==> src/rtl/stepdown_core_state_seq.sv <==
// Start-up/fault sequencer for the stepdown core-state gate: IDLE -> PRECHG -> SS -> RUN, with FAULT latch.
// Optional hiccup retry after cooldown is enabled by defining STEPDOWN_HICCUP_EN.
module stepdown_core_state_seq #(
    parameter int PRECHG_CYC = 64,
    parameter int SS_STEPS   = 32,
    parameter int SSW        = 5,
    parameter int SS_DIV     = 16,
    parameter int COOL_CYC   = 1024,
    parameter int RETRY_MAX  = 3
) (
    input  logic           clk,
    input  logic           rst,
    input  logic           en,
    input  logic           uvlo_ok,
    input  logic           vout_ok,
    input  logic           ocp,
    input  logic           i0,
    output logic           o,
    output logic           Tstate,
    output logic [SSW-1:0] ss_code,
    output logic           pgood,
    output logic           fault,
    output logic [2:0]     state,
    input  logic           CELG,
    input  logic           CELV,
    input  logic           CELSUB
);

    typedef enum logic [2:0] {
        IDLE   = 3'd0,
        PRECHG = 3'd1,
        SS     = 3'd2,
        RUN    = 3'd3,
        FAULT  = 3'd4
    } state_e;

    localparam int CNT_MAX = (PRECHG_CYC > SS_DIV) ? PRECHG_CYC : SS_DIV;
    localparam int CW      = (CNT_MAX > 2) ? $clog2(CNT_MAX) : 1;

    localparam logic [CW-1:0]  PRE_LAST = CW'(PRECHG_CYC - 1);
    localparam logic [CW-1:0]  SS_LAST  = CW'(SS_DIV - 1);
    localparam logic [SSW-1:0] SS_TOP   = SSW'(SS_STEPS - 1);

    state_e         state_q, state_d;
    logic           tstate_q, tstate_d;
    logic [SSW-1:0] ss_code_q, ss_code_d;
    logic           pgood_q, pgood_d;
    logic           fault_q, fault_d;
    logic [CW-1:0]  cnt_q, cnt_d;
    logic           ocp_qual_q, ocp_qual_d;
    logic           uv_qual_q, uv_qual_d;
    logic           enter_fault;
    logic           force_idle;

`ifdef STEPDOWN_HICCUP_EN
    localparam int CCW = (COOL_CYC > 2) ? $clog2(COOL_CYC) : 1;
    localparam int RW  = (RETRY_MAX > 0) ? $clog2(RETRY_MAX + 1) : 1;
    localparam logic [CCW-1:0] COOL_LAST = CCW'(COOL_CYC - 1);
    localparam logic [RW-1:0]  RETRY_LIM = RW'(RETRY_MAX);

    logic [CCW-1:0] cool_cnt_q, cool_cnt_d;
    logic [RW-1:0]  retry_cnt_q, retry_cnt_d;
`endif

    always_comb begin
        // NOTE: every _d gets a hold/clear default first so no path can infer a latch.
        state_d     = state_q;
        tstate_d    = tstate_q;
        ss_code_d   = ss_code_q;
        pgood_d     = pgood_q;
        fault_d     = fault_q;
        cnt_d       = cnt_q;
        ocp_qual_d  = 1'b0;
        uv_qual_d   = 1'b0;
        enter_fault = 1'b0;
        force_idle  = 1'b0;
`ifdef STEPDOWN_HICCUP_EN
        cool_cnt_d  = cool_cnt_q;
        retry_cnt_d = retry_cnt_q;
`endif

        case (state_q)
            IDLE: begin
`ifdef STEPDOWN_HICCUP_EN
                retry_cnt_d = '0;
`endif
                if (uvlo_ok) begin
                    state_d = PRECHG;
                    cnt_d   = '0;
                end
            end
            PRECHG: begin
                if (cnt_q == PRE_LAST) begin
                    state_d   = SS;
                    tstate_d  = 1'b1;
                    ss_code_d = '0;
                    cnt_d     = '0;
                end else begin
                    cnt_d = cnt_q + 1'b1;
                end
            end
            SS: begin
                ocp_qual_d = ocp;
                if (ocp && ocp_qual_q) begin
                    enter_fault = 1'b1;
                end else if (ss_code_q == SS_TOP) begin
                    // Once the ramp is saturated, cnt_q doubles as the UV timeout.
                    if (vout_ok) begin
                        state_d = RUN;
                        pgood_d = 1'b1;
                        cnt_d   = '0;
                    end else if (cnt_q == SS_LAST) begin
                        enter_fault = 1'b1;
                    end else begin
                        cnt_d = cnt_q + 1'b1;
                    end
                end else if (cnt_q == SS_LAST) begin
                    cnt_d     = '0;
                    ss_code_d = ss_code_q + 1'b1;
                end else begin
                    cnt_d = cnt_q + 1'b1;
                end
            end
            RUN: begin
                ocp_qual_d = ocp;
                uv_qual_d  = !vout_ok;
                if ((ocp && ocp_qual_q) || (!vout_ok && uv_qual_q)) begin
                    enter_fault = 1'b1;
                end
            end
            FAULT: begin
`ifdef STEPDOWN_HICCUP_EN
                if (cool_cnt_q == COOL_LAST) begin
                    if (retry_cnt_q < RETRY_LIM) begin
                        retry_cnt_d = retry_cnt_q + 1'b1;
                        fault_d     = 1'b0;
                        state_d     = PRECHG;
                        cnt_d       = '0;
                    end
                end else begin
                    cool_cnt_d = cool_cnt_q + 1'b1;
                end
`endif
            end
            default: force_idle = 1'b1;
        endcase

        if (enter_fault) begin
            state_d    = FAULT;
            tstate_d   = 1'b0;
            pgood_d    = 1'b0;
            ss_code_d  = '0;
            fault_d    = 1'b1;
            cnt_d      = '0;
            ocp_qual_d = 1'b0;
            uv_qual_d  = 1'b0;
`ifdef STEPDOWN_HICCUP_EN
            cool_cnt_d = '0;
`endif
        end

        // en drop beats everything; UVLO loss aborts the sequence but leaves a latched FAULT alone.
        if (force_idle || !en || (!uvlo_ok && state_q != FAULT)) begin
            state_d    = IDLE;
            tstate_d   = 1'b0;
            pgood_d    = 1'b0;
            ss_code_d  = '0;
            fault_d    = 1'b0;
            cnt_d      = '0;
            ocp_qual_d = 1'b0;
            uv_qual_d  = 1'b0;
`ifdef STEPDOWN_HICCUP_EN
            cool_cnt_d  = '0;
            retry_cnt_d = '0;
`endif
        end
    end

    always_ff @(posedge clk) begin
        if (rst) begin
            state_q     <= IDLE;
            tstate_q    <= 1'b0;
            ss_code_q   <= '0;
            pgood_q     <= 1'b0;
            fault_q     <= 1'b0;
            cnt_q       <= '0;
            ocp_qual_q  <= 1'b0;
            uv_qual_q   <= 1'b0;
`ifdef STEPDOWN_HICCUP_EN
            cool_cnt_q  <= '0;
            retry_cnt_q <= '0;
`endif
        end else begin
            state_q     <= state_d;
            tstate_q    <= tstate_d;
            ss_code_q   <= ss_code_d;
            pgood_q     <= pgood_d;
            fault_q     <= fault_d;
            cnt_q       <= cnt_d;
            ocp_qual_q  <= ocp_qual_d;
            uv_qual_q   <= uv_qual_d;
`ifdef STEPDOWN_HICCUP_EN
            cool_cnt_q  <= cool_cnt_d;
            retry_cnt_q <= retry_cnt_d;
`endif
        end
    end

    assign o       = i0 & tstate_q;
    assign Tstate  = tstate_q;
    assign ss_code = ss_code_q;
    assign pgood   = pgood_q;
    assign fault   = fault_q;
    assign state   = state_q;

    // Supply/substrate pins only feed the physical gate cells.
    logic unused_supply;
    assign unused_supply = &{1'b0, CELG, CELV, CELSUB};

endmodule

==> config.mk <==
export PLATFORM = asap7
export DESIGN_NAME = stepdown_core_state_seq
export DESIGN_NICKNAME = d
export VERILOG_FILES = /design/src/rtl/stepdown_core_state_seq.sv
export SDC_FILE = /design/constraint.sdc
export NUM_CORES = 1
export LEC_CHECK = 0
export ABC_AREA = 1
export BUFFER_PORTS_ARGS = -buffer_cell BUFx4_ASAP7_75t_R
export CORE_UTILIZATION = 60
export CORNER = TC
export DETAILED_ROUTE_END_ITERATION = 8
export PLACE_DENSITY = 0.81
export SYNTH_ARGS = -nofsm -noshare
export SYNTH_HDL_FRONTEND = slang
export SYNTH_SLANG_ARGS = --single-unit
export TNS_END_PERCENT = 30
==> constraint.sdc <==
# times in ps, capacitances in fF
create_clock -name clk -period 767 [get_ports clk]
set_input_delay 76.7 -clock clk [delete_from_list [all_inputs] [get_ports clk]]
set_output_delay 76.7 -clock clk [all_outputs]
set_load 2 [all_outputs]
==> results of run 1 <==
==> flip-flops by register name (all words and copies together), names as in the netlist <==
signal	flops
Tstate	1
cnt_q	6
fault	1
ocp_qual_q	1
pgood	1
ss_code	5
state	3
uv_qual_q	1
==> cells by family (layout without fill, tap and decap cells) <==
family	after synthesis	after routing	synth area share
AO/OA/AOI/OAI	46	46	0.259
XOR/XNOR	7	7	0.0543
buffers and inverters	34	54	0.0939
flip-flops	19	19	0.268
AND/OR/NAND/NOR	63	63	0.325
==> how the worst max path moves through the flow <==
stage | from | endpoint | slack [ps]
5_1_grt | state[2] | cnt_q[1] | 415
4_1_cts | state[2] | cnt_q[1] | 431
3_3_place_gp | state[2] | cnt_q[0] | 439
2_1_floorplan | state[1] | ss_code[1] | 463
3_5_place_dp | state[2] | cnt_q[1] | 437
6_report | state[2] | cnt_q[1] | 430
==> cells in the mapped netlist, drive strengths merged <==
cell type,count
AOI21,26
DFFHQN,19
AND2,4
NAND2,18
BUF,2
NOR2,24
AND3,3
INV,32
OA21,3
XNOR2,2
OR4,1
XOR2,5
OR3,2
NAND3,11
OAI22,1
OA211,1
OAI21,15
==> metrics by stage <==
stage                     cell area [sq um]  utilization
after detailed placement               23.3        0.705
final                                  23.6        0.714
after floorplan                        20.7            -
after global routing                   23.6        0.714
after global placement                 23.3        0.705
after CTS                              23.6        0.714
==> power by group <==
group          switching, mW  internal (mW)
registers           0.000123         0.0291
logic                0.00329        0.00175
clock network        0.00906        0.00533
==> critical path, stage by stage, from the launching register on <==
cell	delay (ps)
DFFHQNx1	83
NAND3x2	55
INVx2	25
NAND2x2	19
OAI21x1	44
INVx4	20
NAND3x2	40
AOI21x1	25
==> cell type report <==
class / instances / area, sq um / area share
tap: 42 / 1.22 / 0.0519
sequential: 19 / 5.54 / 0.235
clock buffer: 4 / 0.292 / 0.0124
timing repair buffer: 18 / 1.84 / 0.0778
multi-input combinational: 116 / 13.2 / 0.558
inverter: 32 / 1.53 / 0.0649
==> metal layers <==
| metal | vias to the layer above | global-route usage | share of wire |
|---|---|---|---|
| M7 | - | 0 | 0 |
| M6 | 0 | 0 | 0 |
| M5 | 0 | 0.0195 | 0.019 |
| M4 | 8 | 0.0188 | 0.073 |
| M3 | 48 | 0.149 | 0.51 |
| M2 | 715 | 0.153 | 0.39 |
| M1 | 576 | - | - |
==> run metrics, run 1 <==
run status=finished, final reports clean; r2r endpoint=cnt_q[1]; Die W=7.87 microns; Slew headroom=0.636; # setup viols final=0; setup_tns=0 ps; Avg WL per Cell=1.37 microns; clock latency on the worst-skew pair=46 ps; fin. max-slew vios=0; Final Hold Viols=0; leakage=21.0 nW; Root Buffer=BUFx2; DRT Wirelength=317 microns; Critical Path Fanout Max=17; Mapped Nets=179; DP Wirelength=264 microns; hold buffers post-CTS=0; synthesis-stage register bit count=19; Max-cap violations=0; Final Wtd Congestion=0.492; most frequent cells in the layout=28 x INVx1, 26 x AOI21x1, 23 x NOR2x1; total power=0.0487 mW; Ant. Diodes=0; worst-margin pin slew=116 ps; top-area cell type share of the netlist area=0.268; Avg Inst Size Synth=0.122 sq um; Area Growth Syn to Fin=14.3%; Post-Syn Area=20.7 sq um; # IOs=22; Avg Vias per Cell=5.83; wl on M2=124 microns; Hold Crit Depth=1; DRC viols=0; FF-to-FF Start=state[2]; crit path time final=337 ps; Synth area leaders=DFFHQNx1 27%, AOI21x1 15%, NOR2x1 9.7%; Fin Clk Skew=3.77 ps; largest net degree at the start of global routing=18; PwrDens=2060 mW/mm^2; non-filler cells, final=231; Post-Place Setup Slack=437 ps; final hold slack=53.2 ps; cts repair resizes=0; vias in the first global route=1341; Worst Setup Path Type=reg -> reg; die extent in y=7.87 microns; Starting Density=0.625; Hold Path Origin=Tstate; Peak VDD IR=1.83 mV; unrepaired setup endpoints after global routing=false; Cell variety after synth=24; total track usage=0.0701; worst setup margin=430 ps; H-tree depth=1; CTS Buf Count=3; fraction of layout cells with a size suffix above 1=0.238; die area=61.9 sq um; Tcrit/Tclk final=0.439; placed cells=227; worst hold path endpoint=Tstate; Clock Sinks=19; reg2reg setup slack=430 ps; grt total ovfl=0; worst path arrival time=368 ps; synth warn=1; Mapped Cells=169; clk slew on worst S/H paths=33 ps; M4 wire len=23 microns; Initial DRT Pass Iterations=2; DRT iter0 DRCs=1; CTS Buffer Depth=2; Core ar.=33.1 sq um; first-pass GRT wire length=556 microns; critical path endpoint category=register; postcts setup bufs=0; worst min path class=reg -> reg; Vias=1347; Reg2Reg Depth=7; commonest non-fill, non-tap cell in the layout=INVx1; FMAX=2970 MHz; fillers=176; Final ANT Viol Nets=0; Startpoint Class=register; Port Buffers=18; M3 wire length=162 microns; Seq/Total Area, Yosys=0.268; fin nets=200; dominant cell type by area after synthesis=DFFHQNx1; CTS tree=done; Req. time, crit path=799 ps; std cell rows=21
Power figures use the tool's default switching activity.
==> run 2, diff against run 1 <==
--- a/config.mk
+++ b/config.mk
@@ -5,12 +5,12 @@
 export SDC_FILE = /design/constraint.sdc
 export NUM_CORES = 1
 export LEC_CHECK = 0
-export ABC_AREA = 1
+export ABC_AREA = 0
 export BUFFER_PORTS_ARGS = -buffer_cell BUFx4_ASAP7_75t_R
-export CORE_UTILIZATION = 60
+export CORE_UTILIZATION = 56
 export CORNER = TC
 export DETAILED_ROUTE_END_ITERATION = 8
-export PLACE_DENSITY = 0.81
+export PLACE_DENSITY = 0.78
 export SYNTH_ARGS = -nofsm -noshare
 export SYNTH_HDL_FRONTEND = slang
 export SYNTH_SLANG_ARGS = --single-unit
==> constraint.sdc (replaced) <==
# times in ps, capacitances in fF
create_clock -name clk -period 311 [get_ports clk]
set_input_delay 31.1 -clock clk [delete_from_list [all_inputs] [get_ports clk]]
set_output_delay 31.1 -clock clk [all_outputs]
set_load 2 [all_outputs]
==> run 2 against run 1 <==
Effect of this change:
- power up 150%
- die area down 9.9%
- via count up 0.97%
- synthesized cell count down 18%
- clock-buffer cell count unchanged
- wire length up 2.5%
- maximum frequency up 12%
- sequential power up 150%
- sequential share of layout area up 3.6 points
- clock skew down 0.22 ps
- global-route usage up 0.38 points
- core utilization up 2.5 points
- critical endpoint is now ss_code[2]
- largest power group unchanged
- highest routed layer unchanged
==> run metrics, run 2 <==
first-pass GRT wire length=551 microns (was 556 microns); Avg Vias per Cell=6.70 (was 5.83); Final ANT Viol Nets=0 (unchanged); M3 wire length=162 microns (unchanged); critical path endpoint category=register (unchanged); CTS tree=done (unchanged); Mapped Nets=148 (was 179); Adder-Cell Fraction of Synth Area=0 (unchanged); unrepaired setup endpoints after global routing=false (unchanged); Max-cap violations=0 (unchanged); # IOs=22 (unchanged); crit path time final=301 ps (was 337 ps); Sw Share=0.242 (was 0.256); Startpoint Class=register (unchanged); Post-Syn Area=16.8 sq um (was 20.7 sq um); Synth area leaders=DFFHQNx1 33%, OAI21x1 5.6%, AND4x1 5.5% (was DFFHQNx1 27%, AOI21x1 15%, NOR2x1 9.7%); Synth Flop Type=DFFHQNx1 (unchanged); fraction of layout cells with a size suffix above 1=0.352 (was 0.238); synth cell count leaders=19 x DFFHQNx1, 16 x INVx1, 10 x AO21x1 (was 28 x INVx1, 26 x AOI21x1, 23 x NOR2x1); cts repair resizes=0 (unchanged); fin. max-slew vios=0 (unchanged); run status=finished, final reports clean (unchanged); largest net degree at the start of global routing=18 (unchanged); Initial DRT Pass Iterations=3 (was 2); DRT iter0 DRCs=26 (was 1); most frequent cells in the layout=19 x DFFHQNx1, 18 x BUFx4, 16 x INVx1 (was 28 x INVx1, 26 x AOI21x1, 23 x NOR2x1); setup_tns=0 ps (unchanged); grt total ovfl=0 (unchanged); clock latency on the worst-skew pair=46 ps (about the same); vias in the first global route=1295 (was 1341); CTS Buf Count=3 (unchanged); Peak VDD IR=3.48 mV (was 1.83 mV); Area Growth Syn to Fin=22.2% (was 14.3%); worst path arrival time=346 ps (was 368 ps); DRC viols=0 (unchanged); clk slew on worst S/H paths=32 ps (was 33 ps); Critical Path Fanout Max=9 (was 17); Worst Setup Path Type=reg -> reg (unchanged); sequential power share=0.602 (was 0.601); die area=55.8 sq um (was 61.9 sq um); H-tree depth=1 (unchanged); complex-gate fraction of the synthesized area=0.253 (was 0.259); most frequent cell after synthesis=DFFHQNx1 (was INVx1); FMAX=3320 MHz (was 2970 MHz); # setup viols final=0 (unchanged); Vias=1360 (was 1347); PwrDens=5890 mW/mm^2 (was 2060 mW/mm^2); Mapped Cells=138 (was 169); Die W=7.47 microns (was 7.87 microns); main combinational cell family by area after synthesis=simple AND/OR/NAND/NOR gates (unchanged); dominant cell type by area after synthesis=DFFHQNx1 (unchanged); Crit path max-delay family=simple AND/OR/NAND/NOR gates (unchanged); Req. time, crit path=356 ps (was 799 ps); Final Wtd Congestion=0.507 (was 0.492); synth warn=1 (unchanged); leakage=20.6 nW (was 21.0 nW); CP cell instances=OR4x1 > OR5x1 > OA31x2 > AO21x1 > AO32x1 (was NAND3x2 > INVx2 > NAND2x2 > OAI21x1 > INVx4 > NAND3x2 > AOI21x1); Post-Route Utilization=0.739 (was 0.714); Simple-Gate Fraction of Synth Area=0.346 (was 0.325); Clk pwr share=0.290 (was 0.295); Post-synth ARST share=0 (unchanged); Biggest register=cnt_q (unchanged); synthesis-stage register bit count=19 (unchanged); std cell rows=19 (was 21); Root Buffer=BUFx2 (unchanged); DP Wirelength=263 microns (was 264 microns); Clock Sinks=19 (unchanged); M4 wire len=28 microns (was 23 microns); Gate power share=0.108 (was 0.104); Final Hold Viols=0 (unchanged); wl on M2=124 microns (unchanged); die extent in y=7.47 microns (was 7.87 microns); commonest non-fill, non-tap cell in the layout=DFFHQNx1 (was INVx1); uppermost layer routed=M5 (unchanged); fin nets=176 (was 200); Avg Inst Size Synth=0.121 sq um (was 0.122 sq um); slowest cell delay on critical path=69 ps (was 83 ps); Int Power=0.0914 mW (was 0.0362 mW); worst min path class=in -> reg (was reg -> reg); DRT Wirelength=325 microns (was 317 microns); Slew headroom=0.751 (was 0.636); Port Buffers=18 (unchanged); fillers=157 (was 176); XOR/XNOR Fraction of Synth Area=0 (was 0.0543); Core ar.=27.7 sq um (was 33.1 sq um); Cell variety after synth=26 (was 24); Tcrit/Tclk final=0.968 (was 0.439); CP Buf/Inv Count=0 (was 2); Avg WL per Cell=1.60 microns (was 1.37 microns); hold buffers post-CTS=0 (unchanged); Seq/Total Area, Yosys=0.331 (was 0.268); Ant. Diodes=0 (unchanged); CTS Buffer Depth=2 (unchanged); postcts setup bufs=0 (unchanged); top-area cell type share of the netlist area=0.331 (was 0.268); Net Switching=0.0292 mW (was 0.0125 mW); total track usage=0.0739 (was 0.0701); worst-margin pin slew=79.8 ps (was 116 ps); max reg flops=6 (unchanged); Fin Clk Skew=3.55 ps (was 3.77 ps); crit path max-delay cell type=OR4x1 (was DFFHQNx1); Starting Density=0.605 (was 0.625)
==> run 2: changes by cell type after synthesis, moves of 9 or more <==
cell	previous run	this run
AND4x1	0	9
INVx1	28	16
NAND2x1	17	8
NOR2x1	23	3
AO21x1	0	10
AOI21x1	26	4
NAND3x1	9	0
==> run 2: path summary, 6_finish.rpt <==
path	to	slack, ps	startpoint	depth (start not counted)
worst max-delay path	ss_code[2]	10	cnt_q[3]	5
worst min-delay path	ocp_qual_q	8	ocp	2
worst max register to register	ss_code[2]	10	cnt_q[3]	5
worst min register to register	fault	52	fault	1
==> run 2: worst register-to-register path, stage by stage (launching register included) <==
cell	delay, ps
DFFHQNx1	62
OR4x1	69
OR5x1	66
OA31x2	44
AO21x1	28
AO32x1	31
==> run 2: logic make-up after synthesis <==
logic type             Yosys count
DFF                             19
AOI/OAI and AO/OA               37
and+or+nand+nor                 60
buffers and inverters           22
==> run 2: layout make-up <==
type | instances | area, sq um | share of cell area
Sequential cell | 19 | 5.54 | 0.271
Multi-Input combinational cell | 97 | 10.0 | 0.490
Tap cell | 38 | 1.11 | 0.0541
Inverter | 18 | 0.816 | 0.0399
Timing Repair Buffer | 27 | 2.68 | 0.131
Clock buffer | 4 | 0.292 | 0.0142
==> run 2: power by group through the flow <==
stage	Combinational [mW]	Sequential, mW	Clock [mW]
after floorplan	0.00900	0.0755	0
after global placement	0.0128	0.0759	0
after detailed placement	0.0131	0.0759	0
after CTS	0.0131	0.0726	0.0352
after global routing	0.0136	0.0726	0.0372
final	0.0131	0.0726	0.0349
==> run 2: metal layers <==
layer,track usage,up-vias
M1,-,554
M2,0.162,728
M3,0.153,66
M4,0.0225,12
M5,0.0207,0
M6,0,0
M7,0,-
==> run 2: through the flow <==
| stage | hold slack, ps | power [mW] | worst slack [ps] | cells | instance area, sq um |
|---|---|---|---|---|---|
| 2_1_floorplan | 34.7 | 0.0845 | 26.1 | 138 | 16.8 |
| 3_3_place_gp | 52.6 | 0.0886 | 17.3 | 199 | 20.2 |
| 3_5_place_dp | 53.6 | 0.0889 | 16.1 | 199 | 20.2 |
| 4_1_cts | 7.71 | 0.121 | 12.0 | 203 | 20.5 |
| 5_1_grt | 5.94 | 0.123 | 6.37 | 203 | 20.5 |
| 6_report | 7.77 | 0.121 | 9.94 | 203 | 20.5 |
==> run 3, diff against run 2 <==
--- a/config.mk
+++ b/config.mk
@@ -7,10 +7,13 @@
 export LEC_CHECK = 0
 export ABC_AREA = 0
 export BUFFER_PORTS_ARGS = -buffer_cell BUFx4_ASAP7_75t_R
-export CORE_UTILIZATION = 56
+export CELL_PAD_IN_SITES_DETAIL_PLACEMENT = 1
+export CELL_PAD_IN_SITES_GLOBAL_PLACEMENT = 1
+export CORE_UTILIZATION = 43
 export CORNER = TC
 export DETAILED_ROUTE_END_ITERATION = 8
-export PLACE_DENSITY = 0.78
+export PLACE_DENSITY = 0.77
+export REMOVE_ABC_BUFFERS = 1
 export SYNTH_ARGS = -nofsm -noshare
 export SYNTH_HDL_FRONTEND = slang
 export SYNTH_SLANG_ARGS = --single-unit
==> run 3 against run 2 <==
Effect of this change:
- final cell count increased by 3.4%
- maximum frequency increased by 0.28%
- core utilization is 17 points lower
- clock skew increased by 0.59 ps
- clock-buffer cell count did not move
- sequential share of layout area shrank 0.45 points
- clock power up 34%
- critical path depth is the same
==> run metrics, run 3 (synthesized netlist as in run 2, its figures left out) <==
run status=finished, final reports clean (unchanged); fin. max-slew vios=0 (unchanged); DRT Wirelength=344 microns (was 325 microns); worst min path class=in -> reg (unchanged); CTS Buf Count=3 (unchanged); largest net degree at the start of global routing=12 (was 18); CTS tree=done (unchanged); Tcrit/Tclk final=0.965 (was 0.968); most frequent cells in the layout=19 x DFFHQNx1, 18 x BUFx4, 16 x INVx1 (unchanged); Avg Vias per Cell=6.56 (was 6.70); Peak VDD IR=1.82 mV (was 3.48 mV); setup_tns=0 ps (unchanged); Final Wtd Congestion=0.488 (was 0.507); Port Buffers=18 (unchanged); vias in the first global route=1330 (was 1295); commonest non-fill, non-tap cell in the layout=DFFHQNx1 (unchanged); Slew headroom=0.714 (was 0.751); DRT iter0 DRCs=29 (was 26); worst hold path endpoint=ocp_qual_q (unchanged); Biggest register=cnt_q (unchanged); total track usage=0.0655 (was 0.0739); fillers=297 (was 157); std cell rows=22 (was 19); clock latency on the worst-skew pair=47 ps (was 46 ps); Core ar.=36.9 sq um (was 27.7 sq um); Startpoint Class=register (unchanged); unrepaired setup endpoints after global routing=false (unchanged); worst path arrival time=346 ps (about the same); critical path endpoint category=register (unchanged); Hold Crit Depth=2 (unchanged); Vias=1378 (was 1360); Critical Path Fanout Max=9 (unchanged); Fin Clk Skew=4.14 ps (was 3.55 ps); Worst Setup Path Type=reg -> reg (unchanged); first-pass GRT wire length=577 microns (was 551 microns); FMAX=3330 MHz (was 3320 MHz); # IOs=22 (unchanged); Avg WL per Cell=1.64 microns (was 1.60 microns); max reg flops=6 (unchanged); Root Buffer=BUFx2 (unchanged); # setup viols final=0 (unchanged); die extent in y=8.24 microns (was 7.47 microns); DRC viols=0 (unchanged); DP Wirelength=275 microns (was 263 microns); hold buffers post-CTS=0 (unchanged); reg2reg setup slack=11 ps (was 10 ps); H-tree depth=1 (unchanged); Req. time, crit path=357 ps (was 356 ps); final hold slack=6.73 ps (was 7.77 ps); Starting Density=0.454 (was 0.605); Post-Route Utilization=0.564 (was 0.739); Die W=8.24 microns (was 7.47 microns); Reg2Reg Depth=5 (unchanged); r2r endpoint=ss_code[2] (unchanged); clk slew on worst S/H paths=35 ps (was 32 ps); FF-to-FF Start=cnt_q[3] (unchanged); PwrDens=6360 mW/mm^2 (was 5890 mW/mm^2); Ant. Diodes=0 (unchanged); CTS Buffer Depth=2 (unchanged); leakage=20.9 nW (was 20.6 nW); Final Hold Viols=0 (unchanged); Initial DRT Pass Iterations=3 (unchanged); grt total ovfl=0 (unchanged); fraction of layout cells with a size suffix above 1=0.361 (was 0.352); Area Growth Syn to Fin=24.3% (was 22.2%); Hold Path Origin=ocp (unchanged); die area=67.9 sq um (was 55.8 sq um); worst-margin pin slew=91.6 ps (was 79.8 ps); Max-cap violations=0 (unchanged); fin nets=177 (was 176); Clock Sinks=19 (unchanged); Final ANT Viol Nets=0 (unchanged); crit path time final=300 ps (was 301 ps)
## run 3: changes by cell type in the layout (fill, tap and decap cells not counted)
cell / delta
OR4x1: -1
BUFx10: +1
OR4x2: +1
BUFx6f: -1
BUFx3: +2
BUFx2: -1
## run 3: per-stage QoR
| step | cell area (sq um) | instances | worst slack, ps | total power, mW |
|---|---|---|---|---|
| 3_5_place_dp | 20.4 | 206 | 11.4 | 0.0889 |
| 6_report | 20.8 | 210 | 10.8 | 0.132 |
| 5_1_grt | 20.8 | 210 | 5.19 | 0.136 |
| 2_1_floorplan | 16.4 | 134 | 16.3 | 0.0842 |
| 3_3_place_gp | 20.4 | 206 | 14.4 | 0.0888 |
| 4_1_cts | 20.8 | 210 | 4.98 | 0.133 |
## run 3: worst max-delay path by stage
stage,start,end,cells past startpoint
after floorplan,cnt_q[0],uv_qual_q,5
after global placement,cnt_q[3],ss_code[2],5
after detailed placement,cnt_q[3],ss_code[2],5
after CTS,cnt_q[3],ss_code[2],5
after global routing,cnt_q[3],ss_code[2],5
final,cnt_q[3],ss_code[2],5
## run 3: layout make-up
cell class                      instances  area (sq um)  area share
Inverter                               18         0.816      0.0392
Timing Repair Buffer                   28          2.71       0.130
Multi-Input combinational cell         97          10.0       0.482
Clock buffer                            4         0.423      0.0203
Tap cell                               44          1.28      0.0616
Sequential cell                        19          5.54       0.266
## run 3: worst max-delay path: stages, from the launching register on
cell and delay (ps):
DFFHQNx1 64, OR4x2 65, OR5x1 62, OA31x2 45, AO21x1 29, AO32x1 31
## run 3: what timing repair did
action	CTS	global route
setup endpoints to repair	0	1
setup buffers	0	0
resized for setup	0	1
## run 3: power by group
part           switching [mW]  total, mW  internal [mW]
Clock                  0.0235     0.0469         0.0234
Sequential           0.000586     0.0726         0.0720
Combinational         0.00671     0.0130        0.00627
Total                  0.0308      0.132          0.102
## run 3: routing by layer
metal | track usage | up-vias | routed length, microns
M7 | 0 | - | 0
M6 | 0 | 0 | 0
M5 | 0.0245 | 0 | 11
M4 | 0.0172 | 13 | 23
M3 | 0.126 | 62 | 158
M2 | 0.152 | 747 | 151
M1 | - | 556 | -
